## src/rtl/sha256_block_sequencer_if.sv

```systemverilog
// Message-word stream and digest handshake between the source/consumer and sha256_block_sequencer.
interface sha256_block_sequencer_if;
    logic         word_valid;
    logic         word_ready;
    logic [31:0]  word_data;
    logic         word_first;
    logic         digest_valid;
    logic         digest_ready;
    logic [255:0] digest;

    modport master (
        output word_valid, word_data, word_first, digest_ready,
        input  word_ready, digest_valid, digest
    );

    modport slave (
        input  word_valid, word_data, word_first, digest_ready,
        output word_ready, digest_valid, digest
    );
endinterface

```

## src/rtl/sha256_block_sequencer.sv

```systemverilog
// Buffers one 16-word block, steps the SHA-256 round generator, folds its final state into the chaining digest.
// Define SHA256_SEQ_SHA224_EN to add input sel_224 (SHA-224 IV selected with a first-block W0).
module sha256_block_sequencer #(
    parameter int unsigned DRAIN_CYCLES = 2
) (
    input  logic                    clk,
    input  logic                    rst,
`ifdef SHA256_SEQ_SHA224_EN
    input  logic                    sel_224,
`endif
    sha256_block_sequencer_if.slave bus,
    output logic [5:0]              gen_counter,
    output logic [31:0]             gen_word,
    output logic [255:0]            gen_init,
    input  logic [287:0]            gen_state,
    output logic                    busy
);
    localparam logic [255:0] IV256 = 256'h6a09e667_bb67ae85_3c6ef372_a54ff53a_510e527f_9b05688c_1f83d9ab_5be0cd19;
    localparam logic [7:0]   DRAIN_LAST = 8'(DRAIN_CYCLES - 1);

    typedef enum logic [2:0] {IDLE, LOAD, RUN, DRAIN, FINAL, OUT} state_e;

    state_e       state_q;
    logic [3:0]   cnt_q;
    logic [7:0]   drain_q;
    logic [5:0]   gen_counter_q;
    logic         word_ready_q;
    logic         digest_valid_q;
    logic         busy_q;
    logic [255:0] chain_q;
    logic [255:0] digest_q;
    logic [31:0]  buf_q [16];
    logic [255:0] sum_d;
    logic [255:0] iv_d;
    logic         word_hs;

`ifdef SHA256_SEQ_SHA224_EN
    localparam logic [255:0] IV224 = 256'hc1059ed8_367cd507_3070dd17_f70e5939_ffc00b31_68581511_64f98fa7_befa4fa4;
    assign iv_d = sel_224 ? IV224 : IV256;
`else
    assign iv_d = IV256;
`endif

    assign word_hs = bus.word_valid & word_ready_q;

    // Working A arrives split in two halves; each 32-bit word is added independently.
    always_comb begin
        sum_d = '0;
        sum_d[255:224] = chain_q[255:224] + gen_state[287:256] + gen_state[255:224];
        for (int unsigned i = 0; i < 7; i++) begin
            sum_d[i*32 +: 32] = chain_q[i*32 +: 32] + gen_state[i*32 +: 32];
        end
    end

    always_ff @(posedge clk) begin
        if (rst) begin
            state_q        <= IDLE;
            cnt_q          <= '0;
            drain_q        <= '0;
            gen_counter_q  <= '0;
            word_ready_q   <= 1'b0;
            digest_valid_q <= 1'b0;
            busy_q         <= 1'b0;
            chain_q        <= IV256;
            digest_q       <= IV256;
        end else begin
            case (state_q)
                IDLE: begin
                    word_ready_q <= 1'b1;
                    if (word_hs) begin
                        buf_q[0] <= bus.word_data;
                        chain_q  <= bus.word_first ? iv_d : digest_q;
                        cnt_q    <= 4'd1;
                        busy_q   <= 1'b1;
                        state_q  <= LOAD;
                    end
                end
                LOAD: begin
                    if (word_hs) begin
                        buf_q[cnt_q] <= bus.word_data;
                        cnt_q        <= cnt_q + 4'd1;
                        if (cnt_q == 4'd15) begin
                            word_ready_q  <= 1'b0;
                            gen_counter_q <= '0;
                            state_q       <= RUN;
                        end
                    end
                end
                RUN: begin
                    if (gen_counter_q == 6'd63) begin
                        drain_q <= '0;
                        state_q <= DRAIN;
                    end else begin
                        gen_counter_q <= gen_counter_q + 6'd1;
                    end
                end
                DRAIN: begin
                    if (drain_q == DRAIN_LAST) begin
                        gen_counter_q <= '0;
                        state_q       <= FINAL;
                    end else begin
                        drain_q <= drain_q + 8'd1;
                    end
                end
                FINAL: begin
                    chain_q        <= sum_d;
                    digest_q       <= sum_d;
                    digest_valid_q <= 1'b1;
                    state_q        <= OUT;
                end
                OUT: begin
                    if (bus.digest_ready) begin
                        digest_valid_q <= 1'b0;
                        busy_q         <= 1'b0;
                        word_ready_q   <= 1'b1;
                        state_q        <= IDLE;
                    end
                end
                default: state_q <= IDLE;
            endcase
        end
    end

    assign bus.word_ready   = word_ready_q;
    assign bus.digest_valid = digest_valid_q;
    assign bus.digest       = digest_q;
    assign gen_counter      = gen_counter_q;
    assign gen_init         = chain_q;
    assign busy             = busy_q;
    assign gen_word         = (state_q == RUN && gen_counter_q < 6'd16) ? buf_q[gen_counter_q[3:0]] : '0;
endmodule

```

## src/flat_wrapper.sv

```systemverilog
// flat-port wrapper written by rule: the top's interface ports become plain ports
module sha256_block_sequencer_flat 
#(
    parameter int unsigned DRAIN_CYCLES = 2
)
  (clk, rst, gen_counter, gen_word, gen_init, gen_state, busy, bus_word_valid, bus_word_data, bus_word_first, bus_digest_ready, bus_word_ready, bus_digest_valid, bus_digest);
  sha256_block_sequencer_if bus_i ();
  input  logic clk;
  input  logic rst;
  output logic [5:0] gen_counter;
  output logic [31:0] gen_word;
  output logic [255:0] gen_init;
  input  logic [287:0] gen_state;
  output logic busy;
  input wire logic [$bits(bus_i.word_valid)-1:0] bus_word_valid;
  input wire logic [$bits(bus_i.word_data)-1:0] bus_word_data;
  input wire logic [$bits(bus_i.word_first)-1:0] bus_word_first;
  input wire logic [$bits(bus_i.digest_ready)-1:0] bus_digest_ready;
  output wire logic [$bits(bus_i.word_ready)-1:0] bus_word_ready;
  output wire logic [$bits(bus_i.digest_valid)-1:0] bus_digest_valid;
  output wire logic [$bits(bus_i.digest)-1:0] bus_digest;
  assign bus_i.word_valid = bus_word_valid;
  assign bus_i.word_data = bus_word_data;
  assign bus_i.word_first = bus_word_first;
  assign bus_i.digest_ready = bus_digest_ready;
  assign bus_word_ready = bus_i.word_ready;
  assign bus_digest_valid = bus_i.digest_valid;
  assign bus_digest = bus_i.digest;
  sha256_block_sequencer #(.DRAIN_CYCLES(DRAIN_CYCLES)) u_core (.clk(clk), .rst(rst), .bus(bus_i), .gen_counter(gen_counter), .gen_word(gen_word), .gen_init(gen_init), .gen_state(gen_state), .busy(busy));
endmodule
```

## config.mk

```make
export PLATFORM = ihp-sg13g2
export DESIGN_NAME = sha256_block_sequencer_flat
export DESIGN_NICKNAME = d
export VERILOG_FILES = /design/src/rtl/sha256_block_sequencer_if.sv /design/src/rtl/sha256_block_sequencer.sv /design/src/flat_wrapper.sv
export SDC_FILE = /design/constraint.sdc
export NUM_CORES = 2
export LEC_CHECK = 0
export BUFFER_PORTS_ARGS = -buffer_cell sg13g2_buf_4
export CORE_MARGIN = 22
export CORE_UTILIZATION = 64
export CTS_BUF_LIST = sg13g2_buf_4
export CTS_CLUSTER_SIZE = 6
export DETAILED_ROUTE_END_ITERATION = 8
export HOLD_SLACK_MARGIN = 0.08
export PLACE_DENSITY_LB_ADDON = 0.12
export SLEW_MARGIN = 5
export SYNTH_ARGS = -nofsm -noshare
export SYNTH_HDL_FRONTEND = slang
export SYNTH_SLANG_ARGS = --single-unit
```

## constraint.sdc

```tcl
create_clock -name clk -period 8.1 [get_ports clk]
set_input_delay 0.81 -clock clk [delete_from_list [all_inputs] [get_ports clk]]
set_output_delay 0.81 -clock clk [all_outputs]
set_load 0.02 [all_outputs]
```

After elaboration in Yosys (flattened, before gate mapping)
Memory sizes are Yosys's and may differ from the RTL's. A register that Yosys moved wholly into a read port is not among the register bits.
Index checks and enable logic that the tools add are counted.
Widths: inputs -> output; s select.
{"block": "word_totals", "n_memories": 1, "reg_bits": 536, "rom_bits": 0, "latch_bits": 0, "output_inout_bits": 553, "wordCells": 100, "ramBits": 512, "in_bits": 325}
{"name": "u_core.buf_q", "depth": 16, "width": 32, "rd": 1, "rd_ports_with_merged_regs": 1, "write_ports": 1, "line_no": "sha256_block_sequencer.sv:32", "source": "logic [31:0] buf_q [16];"}
{"block": "classes", "n_div": 0, "n_lt_le_gt_ge": 1, "muxes": 42, "n_shift": 0, "n_reduce_logical": 18, "addsub": 12, "eq_ne": 16, "n_mul": 0, "n_bitwise": 1}
{"cell": "$mux 256", "count": 2}
{"cell": "$pmux 256 s2", "count": 1}
{"cell": "$add 32x32->32", "count": 9}
{"cell": "$mux 32", "count": 2}
{"cell": "$reduce_or 32->1", "count": 1}
{"cell": "$mux 6", "count": 4}
{"cell": "$mux 4", "count": 5}
{"cell": "$mux 3", "count": 6}
{"cell": "$pmux 3 s6", "count": 1}
{"cell": "$pmux 6 s3", "count": 1}
{"cell": "$mux 8", "count": 2}
{"cell": "$pmux 8 s2", "count": 1}
{"cell": "$mux 1", "count": 13}
{"cell": "$ne 2x1->1 const B", "count": 5}
{"cell": "$reduce_bool 2->1", "count": 5}
{"cell": "$reduce_and 3->1", "count": 3}
{"cell": "$add 8x1->8 const B", "count": 1}
{"cell": "$eq 8x1->1 const B", "count": 1}
{"cell": "$pmux 4 s2", "count": 1}
{"cell": "$add 6x1->6 const B", "count": 1}
{"cell": "$eq 3x2->1 const B", "count": 2}
{"cell": "$eq 3x3->1 const B", "count": 2}
{"cell": "$eq 6x6->1 const B", "count": 1}
{"cell": "$lt 6x5->1 const B", "count": 1}
{"cell": "14 further kinds", "count": 19}

Logic depth before layout (Yosys ltp)
{"block": "depth", "ltp_word": 7, "mapped_depth": 27, "depth_no_buf": 18}

Worst setup path after synthesis
OpenSTA, ideal clock, no wires.
{"block": "synth_path", "path_kind": "input-to-reg", "from": "input port gen_state[261]", "to": "register u_core.digest_q[255], in the netlist u_core.bus.digest[255]", "required_time_ns": 7.974, "path_slack_ns": 4.533, "setup_time_ns": 0.126, "cell_stages": 25, "arrival_ns": 3.440, "n_path_buf": 7, "cell_sequence": "xor2_1 > xnor2_1 > buf_2 > nand2b_1 > a21o_1 > a221oi_1 > buf_4 > a21o_2 > a221oi_1 > buf_4 > a221oi_1 > buf_4 > o21ai_1 > buf_4 > and4_2 > or4_1 > buf_2 > a22oi_1 > a21o_1 > nand4_1 > buf_4 > nand4_1 > nand4_1 > o21ai_1 > a21oi_1"}
{"block": "synth_between", "elab_chain_len": 2}
{"element": "from (decl)", "line_no": "flat_wrapper.sv:13", "source": "input logic [287:0] gen_state;"}
{"element": "$add 32x32->32 (2 in a row)", "line_no": "sha256_block_sequencer.sv:49", "source": "sum_d[255:224] = chain_q[255:224] + gen_state[287:256] + gen_state[255:224];"}
{"element": "to (signal assigned)", "line_no": "sha256_block_sequencer.sv:107", "source": "digest_q <= sum_d;"}
{"element": "to (decl)", "line_no": "sha256_block_sequencer.sv:31", "source": "logic [255:0] digest_q;"}
No other way between the ends.
A chain may end at the register's enable or synchronous reset.

Final worst setup path
{"block": "layout_path", "from": "input port gen_state[229]", "to": "register u_core.digest_q[255], in the netlist u_core.bus.digest[255]"}
{"block": "layout_between", "elab_chain_len": 1}
{"element": "$add 32x32->32", "line_no": "sha256_block_sequencer.sv:49"}
No other way between the ends.

==> flow_summary.ini <==
[critical_path]
crit_required_ns = 8.62
worstSetupEndpointType = flip-flop
worst_setup_path_start_kind = primary input
critPathTopFamily = compound AO/OA/AOI/OAI gates
cp_num_buf_inv = 1
crit_path_top_delay_cell = a221oi_1
cp_cell_sequence = buf_4 -> xor2_1 -> xnor2_1 -> nand2b_1 -> a21o_1 -> a221oi_1 -> a21o_2 -> a221oi_1 -> a221oi_1 -> o21ai_1 -> and4_2 -> nor4_2 -> a21o_1 -> a21o_1 -> nand4_1 -> nand4_1 -> nand4_1 -> o21ai_1 -> a21oi_1
cp.arrival_ns = 4.52
slowest_delay_ns = 0.38
cp_max_fo = 6
path_class = primary input to flip-flop

[clocking]
clockRootBuffer = buf_4
htree_levels = 5
post-cts-setup-buffers = 0
numCtsBuffers = 237
cts_tree = done
cts-hold-fix-buffers = 0
clk_latency_ns = 0.66
clock_path_buffers = 4
cts_resized = 0
cts_sinks = 1052
path_clk_slew_ns = 0.05

[yosys]
syn_area_sq_um = 112000
synth-simple-area-share = 0.136
post_synth_mux_area_share = 0.138
synth_cells = 6696
yosys_most_used_dff = dfrbpq_1
synth_comb_area_leader = multiplexers
ys_warn_count = 1
synth_compound_area_frac = 0.130
synth_cell_types = 39
synth-xor-area-share = 0.0691
ys_seq_area_frac = 0.458
avgSynthCellArea_sq_um = 16.8
ys_seq_elements = 1052

[timing]
rsz0062_at_grt = no
clock_skew_ns = 0.0305
finalHoldViolCount = 0
fin_crit_ns = 4.00
setup_slack_ns = 4.10
max_freq_mhz = 250
setup_viol = 0
finalCritPeriodShare = 0.493
drv_fanout = 1
relSlewSlack = 0.621
tightestPinTransition_ns = 0.950
hold_ws_ns = 0.299
maxSlewViolCount = 0
finalSetupTns_ns = 0

[place]
dpl_worst_slack_ns = 3.48
hpwlAfterDp_microns = 228000
routabilityCongestion = 0.630
portBuffers = 877

[routing]
firstDrtPassIters = 5
drc_errors = 0
routed_via_density = 6.27
postRouteAntennaNets = 0
vias = 53400
detail_route.wl_per_cell_microns = 32.9
drtIter0Drc = 4052
routed_wl_microns = 280000

[global_routing]
overflow = 0
grt_max_degree = 17
gr-usage-all-layers = 0.163
antenna_found_initial = 1
grt_pass1_vias = 52300
grt_pass1_wl_microns = 407000

[floorplanning]
core_sq_um = 174000
die_height_microns = 463
die_x_microns = 463
ios = 878
placementRows = 110
nWellTaps = 0
dieArea_sq_um = 214000
initial_core_util = 0.645

[run]
drv_cap = 0

[cells_and_area]
fillers = 7387
seq_area_sq_um = 51500
diodes = 0
drive_above_1_share = 0.133
fin_util = 0.766
nets = 8765
multi_input_area_sq_um = 53100
syn2layout_area_growth_pct = 18.7

[power_and_ir_drop]
power_leakage_uw = 3.39
p_per_area_nw_per_um2 = 102
ir_worst_vdd_v = 0.00235

[hold_path]
min_path_type = flip-flop to flip-flop

[outcome]
violations = max-fanout violations
status = finished, violations left
## worst register-to-register path, delay by kind of cell, from the launching register on
kind | cells | stage delay [ns]
AOI/OAI and AO/OA | 11 | 2.20
and+or+nand+nor | 7 | 1.34
DFF | 1 | 0.26
## path summary, 6_finish.rpt
| kind | from | to | slack (ns) | cells after the start |
|---|---|---|---|---|
| max | gen_state[229] | u_core.bus.digest[255] | 4.10 | 19 |
| min | u_core.drain_q[7] | u_core.drain_q[7] | 0.30 | 1 |
| max reg2reg | u_core.gen_init[224] | u_core.bus.digest[255] | 4.18 | 18 |
| min reg2reg | u_core.drain_q[7] | u_core.drain_q[7] | 0.30 | 1 |
## through the flow
stage | total power (uW) | std cells | cell area, sq um
final | 13600 | 8513 | 133000
after global routing | 14000 | 8513 | 133000
after CTS | 13500 | 8513 | 133000
after detailed placement | 11100 | 8201 | 130000
after global placement | 11000 | 8201 | 130000
after floorplan | 10100 | 7747 | 120000
## power by group
part           total, uW  switching [uW]  internal, uW
clock network       2440            1310          1120
logic               3330            1840          1480
registers           7800             395          7400
## layout by cell type, fill, tap and decap left out, drive strengths merged
cell / n
or3: 26
mux4: 160
nor2b: 63
or4: 14
and3: 27
nand2b: 61
or2: 84
nand3b: 14
a221oi: 99
buf: 1633
nor2: 454
o21ai: 625
xor2: 134
xnor2: 401
mux2: 518
nor3: 157
nor4: 17
nand4: 38
a21oi: 600
a21o: 94
a22oi: 81
dfrbpq: 1052
and4: 9
nand2: 697
nand3: 109
inv: 211
tiehi: 1052
and2: 83
## cells in the mapped netlist, types with 2 or more instances
master    count  area [sq um]
buf_1       893          6480
nand2b_1     61           553
nor4_1       16           174
nor2_2        3          32.7
mux4_1      160          6100
and3_1       27           343
nor3_1      155          1410
buf_8         3          70.8
and4_1        7           102
a21o_1       93          1180
nand4_1      38           414
xor2_1      134          1950
nor2_1      451          3270
buf_2        31           281
a221oi_1     99          1440
nor3_2        2          32.7
mux2_1      518          9400
and4_2        2          32.7
nand3_1     109           989
nor2b_1      63           572
or3_1        26           330
or4_1        14           203
dfrbpq_1   1052         51500
or2_1        84           762
a21oi_1     599          5430
xnor2_1     401          5820
and2_1       83           753
o21ai_1     625          5670
nand2_1     696          5050
a22oi_1      81           879
inv_1       139           757
buf_4        11           160
nand3b_1     14           178
## sequential cells by signal, indices dropped and copies added, names as in the netlist, named ones only
register                 cells
u_core.buf_q               512
u_core.bus.digest          256
u_core.bus.digest_valid      1
u_core.bus.word_ready        1
u_core.busy                  1
u_core.cnt_q                 4
u_core.drain_q               8
u_core.gen_counter           6
u_core.gen_init            256
u_core.state_q               3
## metal layers
layer	vias up	routed length [microns]	track usage
Metal2	25000	136000	0.388
Metal1	26200	-	-
Metal4	42	19700	0.0189
Metal3	2125	123000	0.257
Metal5	-	889	0.00134
## area by class of cell
cell class	count	area share
Multi-Input combinational cell	4565	0.398
Sequential cell	1052	0.386
Timing Repair Buffer	1392	0.123
Tie cell	1052	0.0572
Clock buffer	241	0.0262
Inverter	140	0.00572
Clock inverter	71	0.00298
## cells by family after synthesis
family / after synthesis
mux: 678
flops: 1052
xor+xnor: 535
compound gates: 1499
other cells: 1
simple gates: 1853
buf+inv: 1078
Note: power is estimated with default switching activity, not from simulation.
